[src/rtl/vga_vtiming_param_if.sv]
// rtl/vga_vtiming_param_if.sv - line-tick inputs and vertical timing outputs of the VGA vertical timer
interface vga_vtiming_param_if #(
    parameter int ROW_W   = 7,
    parameter int FRAME_W = 8
) ();
    logic               en;
    logic               line_tick;
    logic               VSYNC;
    logic [ROW_W-1:0]   VPIXEL;
    logic               vactive;
    logic               frame_start;
    logic [11:0]        line_num;
    logic [FRAME_W-1:0] frame_cnt;

    modport master (
        output en, line_tick,
        input  VSYNC, VPIXEL, vactive, frame_start, line_num, frame_cnt
    );

    modport slave (
        input  en, line_tick,
        output VSYNC, VPIXEL, vactive, frame_start, line_num, frame_cnt
    );
endinterface

[src/rtl/vga_vtiming_param.sv]
// rtl/vga_vtiming_param.sv - line-counting vertical timing generator with BRAM row replication
module vga_vtiming_param #(
    parameter int V_ACTIVE  = 480,
    parameter int V_FP      = 10,
    parameter int V_SYNC    = 2,
    parameter int V_BP      = 33,
    parameter int ROW_SCALE = 5,
    parameter int ROW_W     = 7,
    parameter bit SYNC_POL  = 1'b0,
    parameter int FRAME_W   = 8
) (
    input  logic              clk,
    input  logic              reset,
    vga_vtiming_param_if.slave vt
);
    localparam int RS_SAFE = (ROW_SCALE < 1) ? 1 : ROW_SCALE;

    generate
        if (V_ACTIVE < 1 || V_FP < 1 || V_SYNC < 1 || V_BP < 1 || ROW_SCALE < 1) begin : g_bad_len
            $error("vga_vtiming_param: V_ACTIVE, V_FP, V_SYNC, V_BP and ROW_SCALE must all be >= 1");
        end
        if ((V_ACTIVE % RS_SAFE) != 0) begin : g_bad_scale
            $error("vga_vtiming_param: V_ACTIVE must be a multiple of ROW_SCALE");
        end
        if ((V_ACTIVE / RS_SAFE - 1) >= (1 << ROW_W)) begin : g_bad_row_w
            $error("vga_vtiming_param: ROW_W too narrow for V_ACTIVE/ROW_SCALE-1");
        end
    endgenerate

    localparam logic [1:0] ST_ACTIVE = 2'd0;
    localparam logic [1:0] ST_FRONT  = 2'd1;
    localparam logic [1:0] ST_SYNC   = 2'd2;
    localparam logic [1:0] ST_BACK   = 2'd3;

    localparam logic [11:0] ACT_LAST   = 12'(V_ACTIVE - 1);
    localparam logic [11:0] FP_LAST    = 12'(V_FP - 1);
    localparam logic [11:0] SYNC_LAST  = 12'(V_SYNC - 1);
    localparam logic [11:0] BP_LAST    = 12'(V_BP - 1);
    localparam logic [11:0] REP_LAST   = 12'(RS_SAFE - 1);

    logic [1:0]         state_q, state_d;
    logic [11:0]        seg_cnt_q, seg_cnt_d;
    logic [11:0]        rep_cnt_q, rep_cnt_d;
    logic [ROW_W-1:0]   vpixel_q, vpixel_d;
    logic [11:0]        line_num_q, line_num_d;
    logic [FRAME_W-1:0] frame_cnt_q, frame_cnt_d;
    logic               frame_start_q, frame_start_d;
    logic               vsync_q, vsync_d;
    logic               vactive_q, vactive_d;
    logic [11:0]        seg_last;
    logic               adv;
    logic               seg_done;

    assign adv = vt.en & vt.line_tick;

    always_comb begin
        seg_last = ACT_LAST;
        case (state_q)
            ST_ACTIVE: seg_last = ACT_LAST;
            ST_FRONT:  seg_last = FP_LAST;
            ST_SYNC:   seg_last = SYNC_LAST;
            default:   seg_last = BP_LAST;
        endcase
    end

    assign seg_done = (seg_cnt_q == seg_last);

    always_comb begin
        state_d       = state_q;
        seg_cnt_d     = seg_cnt_q;
        rep_cnt_d     = rep_cnt_q;
        vpixel_d      = vpixel_q;
        line_num_d    = line_num_q;
        frame_cnt_d   = frame_cnt_q;
        frame_start_d = 1'b0;
        if (adv) begin
            line_num_d = line_num_q + 12'd1;
            if (seg_done) begin
                seg_cnt_d = 12'd0;
                case (state_q)
                    ST_ACTIVE: state_d = ST_FRONT;
                    ST_FRONT:  state_d = ST_SYNC;
                    ST_SYNC:   state_d = ST_BACK;
                    default:   state_d = ST_ACTIVE;
                endcase
            end else begin
                seg_cnt_d = seg_cnt_q + 12'd1;
            end
            // V_ACTIVE is a multiple of ROW_SCALE, so the last active line always lands on a row wrap.
            if (state_q == ST_ACTIVE) begin
                if (rep_cnt_q == REP_LAST) begin
                    rep_cnt_d = 12'd0;
                    vpixel_d  = seg_done ? '0 : vpixel_q + ROW_W'(1);
                end else begin
                    rep_cnt_d = rep_cnt_q + 12'd1;
                end
            end else begin
                rep_cnt_d = 12'd0;
                vpixel_d  = '0;
            end
            if (state_q == ST_BACK && seg_done) begin
                line_num_d    = 12'd0;
                frame_cnt_d   = frame_cnt_q + FRAME_W'(1);
                frame_start_d = 1'b1;
            end
        end
    end

    assign vsync_d   = (state_d == ST_SYNC) ? SYNC_POL : ~SYNC_POL;
    assign vactive_d = (state_d == ST_ACTIVE);

    always_ff @(posedge clk or posedge reset) begin
        if (reset) begin
            state_q       <= ST_ACTIVE;
            seg_cnt_q     <= 12'd0;
            rep_cnt_q     <= 12'd0;
            vpixel_q      <= '0;
            line_num_q    <= 12'd0;
            frame_cnt_q   <= '0;
            frame_start_q <= 1'b0;
            vsync_q       <= ~SYNC_POL;
            vactive_q     <= 1'b1;
        end else begin
            state_q       <= state_d;
            seg_cnt_q     <= seg_cnt_d;
            rep_cnt_q     <= rep_cnt_d;
            vpixel_q      <= vpixel_d;
            line_num_q    <= line_num_d;
            frame_cnt_q   <= frame_cnt_d;
            frame_start_q <= frame_start_d;
            vsync_q       <= vsync_d;
            vactive_q     <= vactive_d;
        end
    end

    assign vt.VSYNC       = vsync_q;
    assign vt.VPIXEL      = vpixel_q;
    assign vt.vactive     = vactive_q;
    assign vt.frame_start = frame_start_q;
    assign vt.line_num    = line_num_q;
    assign vt.frame_cnt   = frame_cnt_q;
endmodule

[src/flat_wrapper.sv]
// flat-port wrapper written by rule: the top's interface ports become plain ports
module vga_vtiming_param_flat 
#(
    parameter int V_ACTIVE  = 480,
    parameter int V_FP      = 10,
    parameter int V_SYNC    = 2,
    parameter int V_BP      = 33,
    parameter int ROW_SCALE = 5,
    parameter int ROW_W     = 7,
    parameter bit SYNC_POL  = 1'b0,
    parameter int FRAME_W   = 8
)
  (clk, reset, vt_en, vt_line_tick, vt_VSYNC, vt_VPIXEL, vt_vactive, vt_frame_start, vt_line_num, vt_frame_cnt);
  vga_vtiming_param_if #(.ROW_W(ROW_W), .FRAME_W(FRAME_W)) vt_i ();
  input  logic clk;
  input  logic reset;
  input wire logic [$bits(vt_i.en)-1:0] vt_en;
  input wire logic [$bits(vt_i.line_tick)-1:0] vt_line_tick;
  output wire logic [$bits(vt_i.VSYNC)-1:0] vt_VSYNC;
  output wire logic [$bits(vt_i.VPIXEL)-1:0] vt_VPIXEL;
  output wire logic [$bits(vt_i.vactive)-1:0] vt_vactive;
  output wire logic [$bits(vt_i.frame_start)-1:0] vt_frame_start;
  output wire logic [$bits(vt_i.line_num)-1:0] vt_line_num;
  output wire logic [$bits(vt_i.frame_cnt)-1:0] vt_frame_cnt;
  assign vt_i.en = vt_en;
  assign vt_i.line_tick = vt_line_tick;
  assign vt_VSYNC = vt_i.VSYNC;
  assign vt_VPIXEL = vt_i.VPIXEL;
  assign vt_vactive = vt_i.vactive;
  assign vt_frame_start = vt_i.frame_start;
  assign vt_line_num = vt_i.line_num;
  assign vt_frame_cnt = vt_i.frame_cnt;
  vga_vtiming_param #(.V_ACTIVE(V_ACTIVE), .V_FP(V_FP), .V_SYNC(V_SYNC), .V_BP(V_BP), .ROW_SCALE(ROW_SCALE), .ROW_W(ROW_W), .SYNC_POL(SYNC_POL), .FRAME_W(FRAME_W)) u_core (.clk(clk), .reset(reset), .vt(vt_i));
endmodule
[config.mk]
export PLATFORM = asap7
export DESIGN_NAME = vga_vtiming_param_flat
export DESIGN_NICKNAME = d
export VERILOG_FILES = /design/src/rtl/vga_vtiming_param_if.sv /design/src/rtl/vga_vtiming_param.sv /design/src/flat_wrapper.sv
export SDC_FILE = /design/constraint.sdc
export NUM_CORES = 1
export LEC_CHECK = 0
export BUFFER_PORTS_ARGS = -buffer_cell BUFx2_ASAP7_75t_R
export CAP_MARGIN = 20
export CORE_MARGIN = 1
export CORE_UTILIZATION = 55
export CORNER = BC
export CTS_BUF_LIST = BUFx16f_ASAP7_75t_R
export DETAILED_ROUTE_END_ITERATION = 7
export PLACE_DENSITY_LB_ADDON = 0.2
export SYNTH_ARGS = -nofsm -noshare
export SYNTH_HDL_FRONTEND = slang
export SYNTH_SLANG_ARGS = --single-unit
[constraint.sdc]
# times in ps, capacitances in fF
create_clock -name clk -period 523 [get_ports clk]
set_input_delay 52.3 -clock clk [delete_from_list [all_inputs] [get_ports clk]]
set_output_delay 52.3 -clock clk [all_outputs]
set_load 1 [all_outputs]
[asap7_excerpts/config.mk]
# Excerpt of asap7/config.mk
# A value set with ?= is a default, which the design's own settings replace.
export DONT_USE_CELLS          = *x1p*_ASAP7* *xp*_ASAP7*
export DONT_USE_CELLS          += SDF* ICG*
export IO_PLACER_H             ?= M4
export IO_PLACER_V             ?= M5
export PLACE_DENSITY ?= 0.60
export MIN_ROUTING_LAYER       ?= M2
export MIN_CLK_ROUTING_LAYER   ?= M4
export MAX_ROUTING_LAYER       ?= M7
[asap7_excerpts/tech.lef]
# Excerpt of asap7/lef/asap7_tech_1x_201209.lef
LAYER M1
  TYPE ROUTING ;
  DIRECTION VERTICAL ;
  PITCH 0.036 ;
  WIDTH 0.018 ;
END M1
LAYER M2
  TYPE ROUTING ;
  DIRECTION HORIZONTAL ;
  WIDTH 0.018 ;
  PITCH 0.045 0.036 ;
END M2
LAYER M3
  TYPE ROUTING ;
  DIRECTION VERTICAL ;
  PITCH 0.036 ;
  WIDTH 0.018 ;
END M3
LAYER M4
  TYPE ROUTING ;
  DIRECTION HORIZONTAL ;
  PITCH 0.048 ;
  WIDTH 0.024 ;
END M4
LAYER M5
  TYPE ROUTING ;
  DIRECTION VERTICAL ;
  PITCH 0.048 ;
  WIDTH 0.024 ;
END M5
LAYER M6
  TYPE ROUTING ;
  DIRECTION HORIZONTAL ;
  PITCH 0.064 ;
  WIDTH 0.032 ;
END M6
LAYER M7
  TYPE ROUTING ;
  DIRECTION VERTICAL ;
  PITCH 0.064 ;
  WIDTH 0.032 ;
  TYPE ROUTING ;
  DIRECTION VERTICAL ;
END M7
# Excerpt of asap7/lef/asap7sc7p5t_28_R_1x_220121a.lef
SITE asap7sc7p5t
  CLASS CORE ;
  SIZE 0.054 BY 0.270 ;
END asap7sc7p5t
[asap7_excerpts/setRC.tcl]
# Excerpt of asap7/setRC.tcl
# Resistance in kohm and capacitance in fF, per um of wire. Final timing uses extracted values instead.
set_layer_rc -layer M2 -resistance 4.62311E-02 -capacitance 1.84542E-01
set_layer_rc -layer M3 -resistance 3.63251E-02 -capacitance 1.53955E-01
set_layer_rc -layer M4 -resistance 2.03083E-02 -capacitance 1.89434E-01
set_layer_rc -layer M5 -resistance 1.93005E-02 -capacitance 1.71593E-01
set_layer_rc -layer M6 -resistance 1.18619E-02 -capacitance 1.76146E-01
set_layer_rc -layer M7 -resistance 1.25311E-02 -capacitance 1.47030E-01
set_wire_rc -signal -resistance 3.23151E-02 -capacitance 1.73323E-01
set_wire_rc -clock -resistance 5.13971E-02 -capacitance 1.44549E-01
[asap7_excerpts/cells.lib]
/* Parts of the Liberty data used for synthesis and timing (excerpt, values as in the source).
   Cells: for some kinds of gate, the type with the most total area after synthesis of the first
   run. It also covers part of the worst setup path after layout of the first run. Delay tables are
   given for some arcs of that path, cut to the rows and columns near its slews and loads. Units and
   nominal conditions, the same in each file, are given once. Other cells, attributes and tables are
   omitted. */
/* asap7/lib/NLDM/asap7sc7p5t_AO_RVT_FF_nldm_211120.lib.gz */
library (asap7sc7p5t_AO_RVT_FF_nldm_211120) {
  delay_model : table_lookup;
  capacitive_load_unit (1,ff);
  leakage_power_unit : "1pW";
  time_unit : "1ps";
  voltage_unit : "1V";
  nom_temperature : 0;
  nom_voltage : 0.77;
  operating_conditions (PVT_0P77V_0C) {
    process : 1;
    temperature : 0;
    voltage : 0.77;
  }
  lu_table_template (delay_template_7x7_x1) {
    variable_1 : input_net_transition;
    variable_2 : total_output_net_capacitance;
  }
  cell (AO21x1_ASAP7_75t_R) {
    area : 0.08748;
    pin (Y) {
      direction : output;
      function : "(A1 * A2) + (B)";
      timing () {
        related_pin : "A2";
        timing_sense : positive_unate;
        timing_type : combinational;
        cell_rise (delay_template_7x7_x1) {
          index_1 ("5, 10, 20");
          index_2 ("2.88, 5.76, 11.52");
          values ( \
            "18.7278, 26.4243, 41.5564", \
            "20.1113, 27.8128, 42.9539", \
            "22.3658, 30.0145, 45.1426" \
          );
        }
      }
    }
    pin (A1) {
      direction : input;
      capacitance : 0.620008;
    }
    pin (A2) {
      direction : input;
      capacitance : 0.634173;
    }
    pin (B) {
      direction : input;
      capacitance : 0.634463;
    }
  }
}
/* asap7/lib/NLDM/asap7sc7p5t_INVBUF_RVT_FF_nldm_220122.lib.gz */
library (asap7sc7p5t_INVBUF_RVT_FF_nldm_211120) {
  cell (INVx1_ASAP7_75t_R) {
    area : 0.04374;
    leakage_power () {
      value : 32.6162;
    }
    pin (Y) {
      direction : output;
      function : "!A";
    }
    pin (A) {
      direction : input;
      capacitance : 0.683716;
    }
  }
}
/* asap7/lib/NLDM/asap7sc7p5t_SIMPLE_RVT_FF_nldm_211120.lib.gz */
library (asap7sc7p5t_SIMPLE_RVT_FF_nldm_250407) {
  lu_table_template (delay_template_7x7) {
    variable_1 : input_net_transition;
    variable_2 : total_output_net_capacitance;
  }
  cell (AND3x1_ASAP7_75t_R) {
    area : 0.08748;
    pin (Y) {
      direction : output;
      function : "(A * B * C)";
      timing () {
        related_pin : "C";
        timing_sense : positive_unate;
        timing_type : combinational;
        cell_rise (delay_template_7x7) {
          index_1 ("40, 80");
          index_2 ("0.72, 1.44, 2.88");
          values ( \
            "20.7297, 23.4116, 27.9541", \
            "23.4045, 26.1564, 30.7353" \
          );
        }
      }
    }
    pin (A) {
      direction : input;
      capacitance : 0.653322;
    }
    pin (B) {
      direction : input;
      capacitance : 0.612447;
    }
    pin (C) {
      direction : input;
      capacitance : 0.645417;
    }
  }
  cell (NAND2x1_ASAP7_75t_R) {
    area : 0.08748;
    pin (Y) {
      direction : output;
      function : "(!A) + (!B)";
      timing () {
        related_pin : "A";
        timing_sense : negative_unate;
        timing_type : combinational;
        cell_rise (delay_template_7x7) {
          index_1 ("40, 80");
          index_2 ("5.76, 11.52, 23.04");
          values ( \
            "33.49, 48.736, 79.0879", \
            "44.9163, 62.784, 93.2773" \
          );
        }
      }
    }
    pin (A) {
      direction : input;
      capacitance : 1.07898;
    }
    pin (B) {
      direction : input;
      capacitance : 1.08055;
    }
  }
  cell (NAND3x2_ASAP7_75t_R) {
    area : 0.2916;
    pin (Y) {
      direction : output;
      function : "(!A) + (!B) + (!C)";
      timing () {
        related_pin : "B";
        timing_sense : negative_unate;
        timing_type : combinational;
        cell_fall (delay_template_7x7) {
          index_1 ("10, 20, 40");
          index_2 ("11.52, 23.04");
          values ( \
            "17.9945, 29.4363", \
            "20.1133, 31.5997", \
            "23.6721, 35.833" \
          );
        }
      }
    }
    pin (A) {
      direction : input;
      capacitance : 2.8911;
    }
    pin (B) {
      direction : input;
      capacitance : 2.82094;
    }
    pin (C) {
      direction : input;
      capacitance : 2.6173;
    }
  }
  cell (OR2x2_ASAP7_75t_R) {
    area : 0.08748;
    pin (Y) {
      direction : output;
      function : "(A) + (B)";
      timing () {
        related_pin : "B";
        timing_sense : positive_unate;
        timing_type : combinational;
        cell_fall (delay_template_7x7) {
          index_1 ("40, 80, 160");
          index_2 ("5.76, 11.52, 23.04");
          values ( \
            "32.067, 39.4018, 53.0628", \
            "38.662, 46.0449, 59.873", \
            "47.965, 55.4839, 69.2089" \
          );
        }
      }
    }
    pin (A) {
      direction : input;
      capacitance : 0.574119;
    }
    pin (B) {
      direction : input;
      capacitance : 0.572042;
    }
  }
  cell (XNOR2x2_ASAP7_75t_R) {
    area : 0.16038;
    cell_leakage_power : 154.365;
    leakage_power () {
      value : 154.365;
    }
    pin (Y) {
      direction : output;
      function : "(A * B) + (!A * !B)";
      timing () {
        related_pin : "B";
        timing_sense : non_unate;
        timing_type : combinational;
        cell_rise (delay_template_7x7) {
          index_1 ("20, 40");
          index_2 ("1.44, 2.88, 5.76");
          values ( \
            "24.3823, 26.647, 30.717", \
            "27.984, 30.251, 34.3231" \
          );
        }
      }
    }
    pin (A) {
      direction : input;
      capacitance : 1.08224;
    }
    pin (B) {
      direction : input;
      capacitance : 1.01434;
    }
  }
}
/* asap7/lib/NLDM/asap7sc7p5t_SEQ_RVT_FF_nldm_220123.lib */
library (asap7sc7p5t_SEQ_RVT_FF_nldm_220123) {
  lu_table_template (delay_template_7x7) {
    variable_1 : input_net_transition;
    variable_2 : total_output_net_capacitance;
  }
  cell (DFFASRHQNx1_ASAP7_75t_R) {
    area : 0.37908;
    leakage_power () {
      value : 190.671;
    }
    pin (QN) {
      direction : output;
      function : "IQN";
      timing () {
        related_pin : "CLK";
        timing_sense : non_unate;
        timing_type : rising_edge;
        cell_fall (delay_template_7x7) {
          index_1 ("10, 20");
          index_2 ("5.76, 11.52");
          values ( \
            "57.9249, 73.4601", \
            "60.73, 76.2625" \
          );
        }
      }
    }
    pin (CLK) {
      direction : input;
      capacitance : 0.503152;
    }
    pin (D) {
      direction : input;
      capacitance : 0.623429;
    }
    pin (RESETN) {
      direction : input;
      capacitance : 0.802909;
    }
    pin (SETN) {
      direction : input;
      capacitance : 1.16446;
    }
    ff (IQN,IQNN) {
      clear : "!SETN";
      clocked_on : "CLK";
      next_state : "!D";
      preset : "!RESETN";
    }
  }
}
# [Cells and area after synthesis of the first run, for the excerpt's cell types]
[synth_cells_by_type] lib_cell="DFFASRHQNx1" count=56 total_area_um2=21.228
[synth_cells_by_type] lib_cell="XNOR2x2" count=14 total_area_um2=2.245
[synth_cells_by_type] lib_cell="INVx1" count=46 total_area_um2=2.012
[synth_cells_by_type] lib_cell="AND3x1" count=17 total_area_um2=1.487
[synth_cells_by_type] lib_cell="AO21x1" count=12 total_area_um2=1.050
[synth_cells_by_type] lib_cell="OR2x2" count=10 total_area_um2=0.875
[synth_cells_by_type] lib_cell="NAND2x1" count=9 total_area_um2=0.787
[synth_cells_by_type] lib_cell="NAND3x2" count=1 total_area_um2=0.292
[synth_cells_by_type] lib_cell="types not in the excerpt (24)" count=118 total_area_um2=12.626
[synth_cells_by_type] lib_cell="all cells" count=283 total_area_um2=42.603

# [Cell delays on the worst setup path of the routed design of the first run]
# Extracted parasitics: loads include the wires, and delays are computed at the effective capacitance, not at the whole load.
[layout_path_start] path_type="reg2reg" launch_clk_at_ps=32.8
[layout_arcs] lib_cell="DFFASRHQNx1" arc="CLK -> QN" edge_in_out="rise -> fall" input_wire_delay_ps=0.0 in_slew_ps=11.4 load_fF=10.74 cell_delay_ps=70.5 t_out_ps=103.2
[layout_arcs] lib_cell="NAND2x1" arc="A -> Y" edge_in_out="fall -> rise" input_wire_delay_ps=2.5 in_slew_ps=68.9 load_fF=6.85 cell_delay_ps=44.6 t_out_ps=150.4
[layout_arcs] lib_cell="AND3x1" arc="C -> Y" edge_in_out="rise -> rise" input_wire_delay_ps=0.3 in_slew_ps=58.1 load_fF=0.81 cell_delay_ps=22.3 t_out_ps=172.9
[layout_arcs] lib_cell="AO21x1" arc="A2 -> Y" edge_in_out="rise -> rise" input_wire_delay_ps=0.1 in_slew_ps=10.2 load_fF=2.91 cell_delay_ps=20.1 t_out_ps=193.1
[layout_arcs] lib_cell="NAND3x2" arc="B -> Y" edge_in_out="rise -> fall" input_wire_delay_ps=0.2 in_slew_ps=21.1 load_fF=14.63 cell_delay_ps=22.1 t_out_ps=215.5
[layout_arcs] lib_cell="OR2x2" arc="B -> Y" edge_in_out="fall -> fall" input_wire_delay_ps=3.3 in_slew_ps=42.2 load_fF=9.94 cell_delay_ps=37.4 t_out_ps=256.2
[layout_arcs] lib_cell="XNOR2x2" arc="B -> Y" edge_in_out="fall -> rise" input_wire_delay_ps=0.8 in_slew_ps=31.0 load_fF=0.67 cell_delay_ps=25.2 t_out_ps=282.1
[layout_capture] t_arrival_ps=282.2 required_time_ps=540.2 slack_ps=258.1

==> reports/qor.csv, run 1 <==
metric;value;unit
syn2layout_area_growth;17.93;%
pwr-share-seq;0.427;
synthTopCellsByArea;DFFASRHQNx1, XNOR2x2, INVx1;
drcViolationCount;0;
coreArea;75.58;um2
pwr-share-clk;0.331;
setup_ws;258.1;ps
netlist.area_leader.share;0.4983;
drv_cap;0;
hpwl;500.5;um
power.internal;0.0003030;W
pin_count;34;
end_kind;flop;
port_buffers;33;
cts.sinks;56;
cts_resized;0;
cts_setup_buffers;0;
start_util;0.5637;
grt_pass1_wl;1174;um
critPathKind;flop to flop;
avgViaCountPerCell;6.565;
cts_made_buffers;5;
min_period_over_period;0.5066;
die-area;116.7;um2
cts_tree;built;
syn_avg_cell_area;0.1505;um2
syn-instance-count;283;
synth_area_leader_cell;DFFASRHQNx1;
reg2reg_from;u_core.state_q[1];
hold_viol;0;
die_x;10.80;um
grt_start_max_net_pins;30;
holdCritPathClass;flop to flop;
dp_slack;234.6;ps
syn_area;42.60;um2
drtIter0Drc;141;
core.rowCount;32;
critical_path_arrival;282;ps
min-delay-start;u_core.vt.frame_cnt[5];
drive_gt1_frac;0.2811;
post-route-min-period;264.9;ps
cp_max_fo;18;
start_kind;flop;
drv_slew;0;
postCtsHoldBufs;0;
max_freq;3.774;GHz
status;finished, final reports clean;
first_pass_iters;3;
clk_pin_slew_worst_paths;12;ps
p_sw_frac;0.3099;
gp_congestion;0.5595;
tns;0;ps
async_flop_share;1.000;
seq_area;21.23;um2
p_sw;0.0001361;W
ys_ff_latch;56;
nFillCells;418;
max-slew-margin-rel;0.4331;
overflow;0;
multiInputGateArea;18.49;um2
power.leakage;25.12;nW
htreeDepth;2;
wirelength;685;um
worst_pin_slew;181.4;ps
antenna_left;0;
nets;374;
startpoint;u_core.state_q[1];
critPathRequiredTime;540;ps
diodes;0;
num_vias;2849;
yosysUniqueCellTypes;32;
seq_area_frac_synth;0.4983;
track_usage;0.07729;
power_frac_comb;0.242;
clock_tree.root_cell;BUFx16f;
power.density;8740;nW/um2
insertion_delay;33;ps
ir_worst_vdd;3627;uV
rsz0062_at_grt;false;
fin_skew;3.380;ps
post_drt_wl_per_cell;1.578;um
dieHeight;10.80;um
grt_pass1_vias;2572;
clockBufferDepth;2;
yosysWarnings;1;
setup_viol;0;
ys.flop_type;DFFASRHQNx1;
## critical path: stages (launching register included)
cell and delay [ps]:
DFFASRHQNx1 70, NAND2x1 45, AND3x1 22, AO21x1 20, NAND3x2 22, OR2x2 37, XNOR2x2 25
## power groups by stage
stage	Clock [W]	Sequential (W)	Combinational (W)
final	0.000145	0.000187	0.000106
after CTS	0.000147	0.000187	0.000107
after floorplan	0	0.000184	0.0000879
after global placement	0	0.000189	0.000105
after detailed placement	0	0.000189	0.000106
after global routing	0.000150	0.000189	0.000112
## through the flow
stage	instances	utilization	power (W)	instance area (um2)	hold slack, ps
floorplan	338	-	0.0002721	45.01	45.38
finish	434	0.6647	0.0004391	50.24	45.74
global route	434	0.6647	0.0004511	50.24	47.71
detailed placement	427	0.6422	0.0002954	48.54	45.45
global placement	427	0.6422	0.0002940	48.54	45.34
CTS	434	0.6647	0.0004406	50.24	45.75
## cell usage in the layout (no fill, tap or decap), types with 2 or more instances in the layout
cell and n:
DFFASRHQNx1 56, TIEHIx1 56, INVx1 47, BUFx2 33, OR3x1 21, AND2x2 18
AND3x1 17, XNOR2x2 14, OAI21x1 13, AO21x1 12, OR2x2 10, NAND2x1 9
XOR2x2 9, OR4x1 8, AND4x1 6, OA211x2 6, OR5x1 6, BUFx16f 5
AO32x1 3, OA21x2 3, AND5x1 3, AOI22x1 2, NOR2x1 2, AO21x2 2
AO22x1 2
## cell usage after synthesis, types with 6 or more instances
cell type	n
XOR2x2	9
OR4x1	8
OA211x2	6
AND2x2	18
XNOR2x2	14
OR2x2	10
INVx1	46
OAI21x1	13
AO21x1	12
OR5x1	6
DFFASRHQNx1	56
AND4x1	6
OR3x1	21
NAND2x1	9
AND3x1	17
## metal layers
| layer | track usage | routed length, um | up-vias |
|---|---|---|---|
| M6 | 0 | 0 | 0 |
| M4 | 0.01711 | 51 | 30 |
| M2 | 0.1826 | 262 | 1614 |
| M5 | 0.02481 | 26 | 0 |
| M7 | 0 | 0 | - |
| M3 | 0.1547 | 345 | 146 |
| M1 | - | - | 1059 |
## path summary, 6_finish.rpt
kind	cells past startpoint	slack (ps)	to
worst max-delay path	6	258	u_core.vt.frame_cnt[0]
worst min-delay path	2	46	u_core.vt.frame_cnt[5]
worst max register to register	6	258	u_core.vt.frame_cnt[0]
worst min register to register	2	46	u_core.vt.frame_cnt[5]
max in group asynchronous	3	370	u_core.seg_cnt_q[0]
min in group asynchronous	2	63	u_core.vt.frame_cnt[5]
## layout make-up
type / instances / area share
flip-flops and latches: 56 / 0.4225
multi-input cells: 171 / 0.3680
repair buffers: 34 / 0.04962
tie cells: 56 / 0.04875
inverters: 46 / 0.04005
well taps: 64 / 0.03714
clock buffers: 5 / 0.03192
clock inverters: 2 / 0.002031
## cell families (layout without fill, tap and decap cells)
kind of cell | Yosys count | in the layout | synth area share
buf+inv | 55 | 87 | 0.06674
other cells | 1 | 56 | 0.001027
xor+xnor | 25 | 25 | 0.09480
simple gates | 103 | 103 | 0.2293
flops | 56 | 56 | 0.4983
compound gates | 43 | 43 | 0.1099
## state kept, by name, indices dropped and copies added (netlist names)
name                   cells
u_core.vt.VPIXEL           7
u_core.state_q             2
u_core.vt.line_num        12
u_core.seg_cnt_q          12
u_core.vt.VSYNC            1
u_core.rep_cnt_q          12
u_core.vt.frame_start      1
u_core.vt.vactive          1
u_core.vt.frame_cnt        8
(Power assumes the default switching activity.)
==> inputs of run 2 (changes only) <==
CORE_UTILIZATION = 53   (was 55)
clock period = 225 ps   (was 523 ps; I/O delays follow)
==> reports/qor.csv, run 2 (synthesis gave the netlist of run 1 again) <==
metric;value;unit;change
status;finished, final reports clean;;unchanged
track_usage;0.07503;;was 0.07729
drcViolationCount;0;;unchanged
tns;0;ps;unchanged
clockBufferDepth;2;;unchanged
diodes;0;;unchanged
start_kind;flop;;unchanged
first_pass_iters;3;;unchanged
htreeDepth;2;;unchanged
drtIter0Drc;95;;was 141
die_x;10.97;um;was 10.80 um
insertion_delay;33;ps;about the same
r2r_setup_slack;6;ps;was 258 ps
start_util;0.5534;;was 0.5637
end_kind;flop;;unchanged
pin_count;34;;unchanged
cts_tree;built;;unchanged
max-slew-margin-rel;0.6780;;was 0.4331
holdCritPathClass;input port to async pin;;was flop to flop
grt_pass1_vias;2763;;was 2,572
nets;406;;was 374
postCtsHoldBufs;0;;unchanged
worst_pin_slew;103.0;ps;was 181.4 ps
fin_cells;467;;was 434
hpwl;551.3;um;was 500.5 um
wirelength;737;um;was 685 um
power.leakage;29.07;nW;was 25.12 nW
coreArea;76.98;um2;was 75.58 um2
grt_pass1_wl;1200;um;was 1174 um
critPathKind;flop to flop;;unchanged
core.rowCount;32;;unchanged
max_freq;4.570;GHz;was 3.774 GHz
post-route-min-period;218.8;ps;was 264.9 ps
critPathRequiredTime;243;ps;was 540 ps
ir_worst_vdd;6623;uV;was 3627 uV
fin_area;53.48;um2;was 50.24 um2
grt_start_max_net_pins;26;;was 30
post_drt_wl_per_cell;1.578;um;about the same
antenna_left;0;;unchanged
rsz0062_at_grt;false;;unchanged
cts_made_buffers;5;;unchanged
setup_viol;0;;unchanged
cp_max_fo;7;;was 18
fin_skew;2.837;ps;was 3.380 ps
min_period_over_period;0.9725;;was 0.5066
placed_area;50.93;um2;was 48.54 um2
hold_viol;0;;unchanged
avgViaCountPerCell;6.345;;was 6.565
port_buffers;33;;unchanged
die-area;120.2;um2;was 116.7 um2
place_inst;453;;was 427
gp_congestion;0.5671;;was 0.5595
drv_slew;0;;unchanged
critical_path_arrival;236;ps;was 282 ps
clk_pin_slew_worst_paths;10;ps;was 12 ps
cts.sinks;56;;unchanged
power.density;20090;nW/um2;was 8740 nW/um2
num_vias;2963;;was 2,849
syn2layout_area_growth;25.53;%;was 17.93%
mostFrequentLayoutCells;DFFASRHQNx1, TIEHIx1, INVx1;;unchanged
drv_cap;0;;unchanged
holdWs;12.95;ps;was 45.74 ps
fin_total_pwr;0.001074;W;was 0.0004391 W
clock_tree.root_cell;BUFx16f;;unchanged
dieHeight;10.97;um;was 10.80 um
overflow;0;;unchanged
drive_gt1_frac;0.3424;;was 0.2811
-- run 2: critical path, cell delays in order, from the launching register on --
cell	delay [ps]
DFFASRHQNx1	41
BUFx6f	18
XOR2x1	17
AND4x1	14
OA211x2	34
NAND3x2	19
BUFx3	18
AO21x2	19
AND4x1	21
-- run 2: final timing paths --
check	start	endpoint	cells past startpoint
worst max register to register	u_core.state_q[1]	u_core.vt.VPIXEL[1]	8
worst min-delay path	reset	u_core.seg_cnt_q[2]	2
worst min register to register	u_core.vt.frame_cnt[5]	u_core.vt.frame_cnt[5]	2
worst max-delay path	u_core.state_q[1]	u_core.vt.VPIXEL[1]	8
max in group asynchronous	reset	u_core.vt.line_num[4]	3
min in group clk	vt_line_tick	u_core.rep_cnt_q[0]	3
-- run 2: where the power goes --
part           switching [W]  leakage, nW  internal [W]
combinational       0.000138         21.1      0.000176
sequential         0.0000565         6.21      0.000357
clock               0.000138         1.74      0.000208
-- run 2: cell type report --
type,instances,area [um2]
inverter,46,2.012
clock buffer,5,1.604
fill,385,23.50
clock inverter,3,0.1895
sequential,56,21.23
timing repair buffer,65,5.380
tie,56,2.449
tap,64,1.866
multi-input combinational,172,18.75
-- run 2: metal layers --
metal | vias up | global-route usage | wire (um)
M7 | - | 0 | 0
M6 | 0 | 0 | 0
M5 | 0 | 0.02105 | 21
M4 | 28 | 0.01662 | 58
M3 | 153 | 0.1558 | 385
M2 | 1655 | 0.1721 | 272
M1 | 1127 | - | -
-- run 2: stage by stage --
stage / setup WS, ps / utilization
after floorplan: 0.8517 / -
after global placement: -5.531 / 0.6616
after detailed placement: -8.548 / 0.6616
after CTS: 0.9269 / 0.6879
after global routing: 0.6315 / 0.6947
final: 6.177 / 0.6947
-- run 2: repair_timing --
action | in CTS | in global routing
setup buffers | 2 | 3
gates cloned | 0 | 1
endpoints found under the setup margin | 21 | 15
pin swaps | 0 | 2
gates resized for setup | 0 | 2
==> inputs of run 3 (changes only) <==
CORE_UTILIZATION = 45   (was 53)
RECOVER_POWER = 100   (was not set)
==> reports/qor.csv, run 3 (synthesis gave the netlist of run 1 again) <==
metric;value;unit;change
status;finished, final reports clean;;unchanged
drcViolationCount;0;;unchanged
cts.sinks;56;;unchanged
power_frac_comb;0.285;;was 0.293
ir_worst_vdd;6823;uV;was 6623 uV
grt_pass1_vias;2724;;was 2,763
hpwl;564.5;um;was 551.3 um
post_drt_wl_per_cell;1.593;um;was 1.578 um
cp_max_fo;6;;was 7
dp_slack;-0.03093;ps;was -8.548 ps
clock_tree.root_cell;BUFx16f;;unchanged
drtIter0Drc;64;;was 95
holdWs;8.347;ps;was 12.95 ps
htreeDepth;2;;unchanged
mostFrequentLayoutCells;DFFASRHQNx1, TIEHIx1, INVx1;;unchanged
avgViaCountPerCell;6.182;;was 6.345
pin_count;34;;unchanged
cts_made_buffers;5;;unchanged
syn2layout_area_growth;25.02;%;was 25.53%
overflow;0;;unchanged
core.rowCount;35;;was 32
setup_viol;0;;unchanged
clk_pin_slew_worst_paths;11;ps;was 10 ps
r2r_cells;7;;was 8
wirelength;752;um;was 737 um
pwr-share-clk;0.333;;was 0.322
drv_slew;0;;unchanged
drive_gt1_frac;0.3408;;was 0.3424
die-area;137.6;um2;was 120.2 um2
power.leakage;28.33;nW;was 29.07 nW
end_kind;flop;;unchanged
cts_tree;built;;unchanged
first_pass_iters;2;;was 3
post-route-min-period;223.4;ps;was 218.8 ps
critPathRequiredTime;243;ps;about the same
num_vias;2918;;was 2,963
diodes;0;;unchanged
drv_cap;0;;unchanged
coreArea;91.34;um2;was 76.98 um2
place_inst;459;;was 453
grt_pass1_wl;1230;um;was 1200 um
die_x;11.73;um;was 10.97 um
grt_start_max_net_pins;32;;was 26
critical_path_arrival;241;ps;was 236 ps
clockBufferDepth;2;;unchanged
min_period_over_period;0.9930;;was 0.9725
holdCritPathClass;input port to async pin;;unchanged
critPathKind;flop to flop;;unchanged
p_sw_frac;0.3166;;was 0.3102
nets;405;;was 406
insertion_delay;33;ps;about the same
dieHeight;11.73;um;was 10.97 um
fin_cells;472;;was 467
power.internal;0.0007420;W;was 0.0007410 W
antenna_left;0;;unchanged
start_kind;flop;;unchanged
pwr-share-seq;0.382;;was 0.385
fin_skew;3.230;ps;was 2.837 ps
reg2reg_to;u_core.vt.frame_cnt[7];;was u_core.vt.VPIXEL[1]
track_usage;0.06792;;was 0.07503
max-slew-margin-rel;0.6919;;was 0.6780
max_freq;4.476;GHz;was 4.570 GHz
p_sw;0.0003438;W;was 0.0003332 W
hold_viol;0;;unchanged
tns;0;ps;unchanged
port_buffers;33;;unchanged
power.density;20390;nW/um2;was 20,090 nW/um2
r2r_setup_slack;2;ps;was 6 ps
start_util;0.4664;;was 0.5534
gp_congestion;0.5911;;was 0.5671
reg2reg_from;u_core.state_q[0];;was u_core.state_q[1]
setup_ws;1.564;ps;was 6.177 ps
worst_pin_slew;98.59;ps;was 103.0 ps
## run 3: cell count changes in the layout (fill, tap and decap cells not counted), moves of 2 or more
cell	delta
INVx4	+2
INVx2	-2
BUFx6f	-3
BUFx3	-7
BUFx2	+9
## run 3: per-layer routing
metal / share of wire / wire, um / up-vias / global-route usage
M4: 0.068 / 51 / 25 / 0.01881
M2: 0.40 / 301 / 1627 / 0.1538
M5: 0.027 / 20 / 0 / 0.01887
M3: 0.50 / 378 / 142 / 0.1399
M7: 0 / 0 / - / 0
M1: - / - / 1124 / -
M6: 0 / 0 / 0 / 0
## run 3: worst max-delay path, stage by stage, from the launching register on
cell and delay (ps):
DFFASRHQNx1 55, NAND2x1 25, AND3x1 20, AO21x1 25
NAND3x2 14, BUFx3 18, OR4x1 28, XNOR2x2 21
## run 3: layout make-up
cell class | instances | area (um2)
flip-flops and latches | 56 | 21.23
well taps | 70 | 2.041
clock inverters | 3 | 0.2770
multi-input cells | 172 | 18.66
inverters | 46 | 2.012
fillers | 480 | 38.08
clock buffers | 5 | 1.604
repair buffers | 64 | 4.986
tie cells | 56 | 2.449
## run 3: stage by stage
stage	power, W	cell area [um2]	util
after floorplan	0.0006325	45.01	-
after global placement	0.0007237	50.99	0.5582
after detailed placement	0.0007264	50.99	0.5582
after CTS	0.001088	52.87	0.5788
after global routing	0.001120	53.26	0.5831
final	0.001086	53.26	0.5831
## run 3: worst max-delay path by stage
| stage | from | end | depth (start not counted) |
|---|---|---|---|
| after global placement | u_core.state_q[1] | u_core.vt.VPIXEL[1] | 7 |
| after detailed placement | u_core.state_q[1] | u_core.vt.VPIXEL[1] | 7 |
| after CTS | u_core.state_q[0] | u_core.vt.VPIXEL[1] | 7 |
| final | u_core.state_q[0] | u_core.vt.frame_cnt[7] | 7 |
| after floorplan | u_core.seg_cnt_q[1] | u_core.seg_cnt_q[11] | 5 |
| after global routing | u_core.state_q[0] | u_core.vt.frame_cnt[7] | 7 |
## run 3: repair_timing
| action | in CTS | in global routing |
|---|---|---|
| setup buffers | 0 | 4 |
| resized for setup | 0 | 1 |
| setup endpoints to repair | 2 | 10 |
| pin swaps | 1 | 1 |
| gates cloned | 0 | 1 |
| hold buffers | 0 | 0 |
## run 3: power by group through the flow
stage / combinational, W / clock (W) / sequential (W)
5_1_grt: 0.000324 / 0.000376 / 0.000419
6_report: 0.000309 / 0.000361 / 0.000415
3_5_place_dp: 0.000305 / 0 / 0.000422
3_3_place_gp: 0.000302 / 0 / 0.000422
2_1_floorplan: 0.000204 / 0 / 0.000428
4_1_cts: 0.000306 / 0.000365 / 0.000417
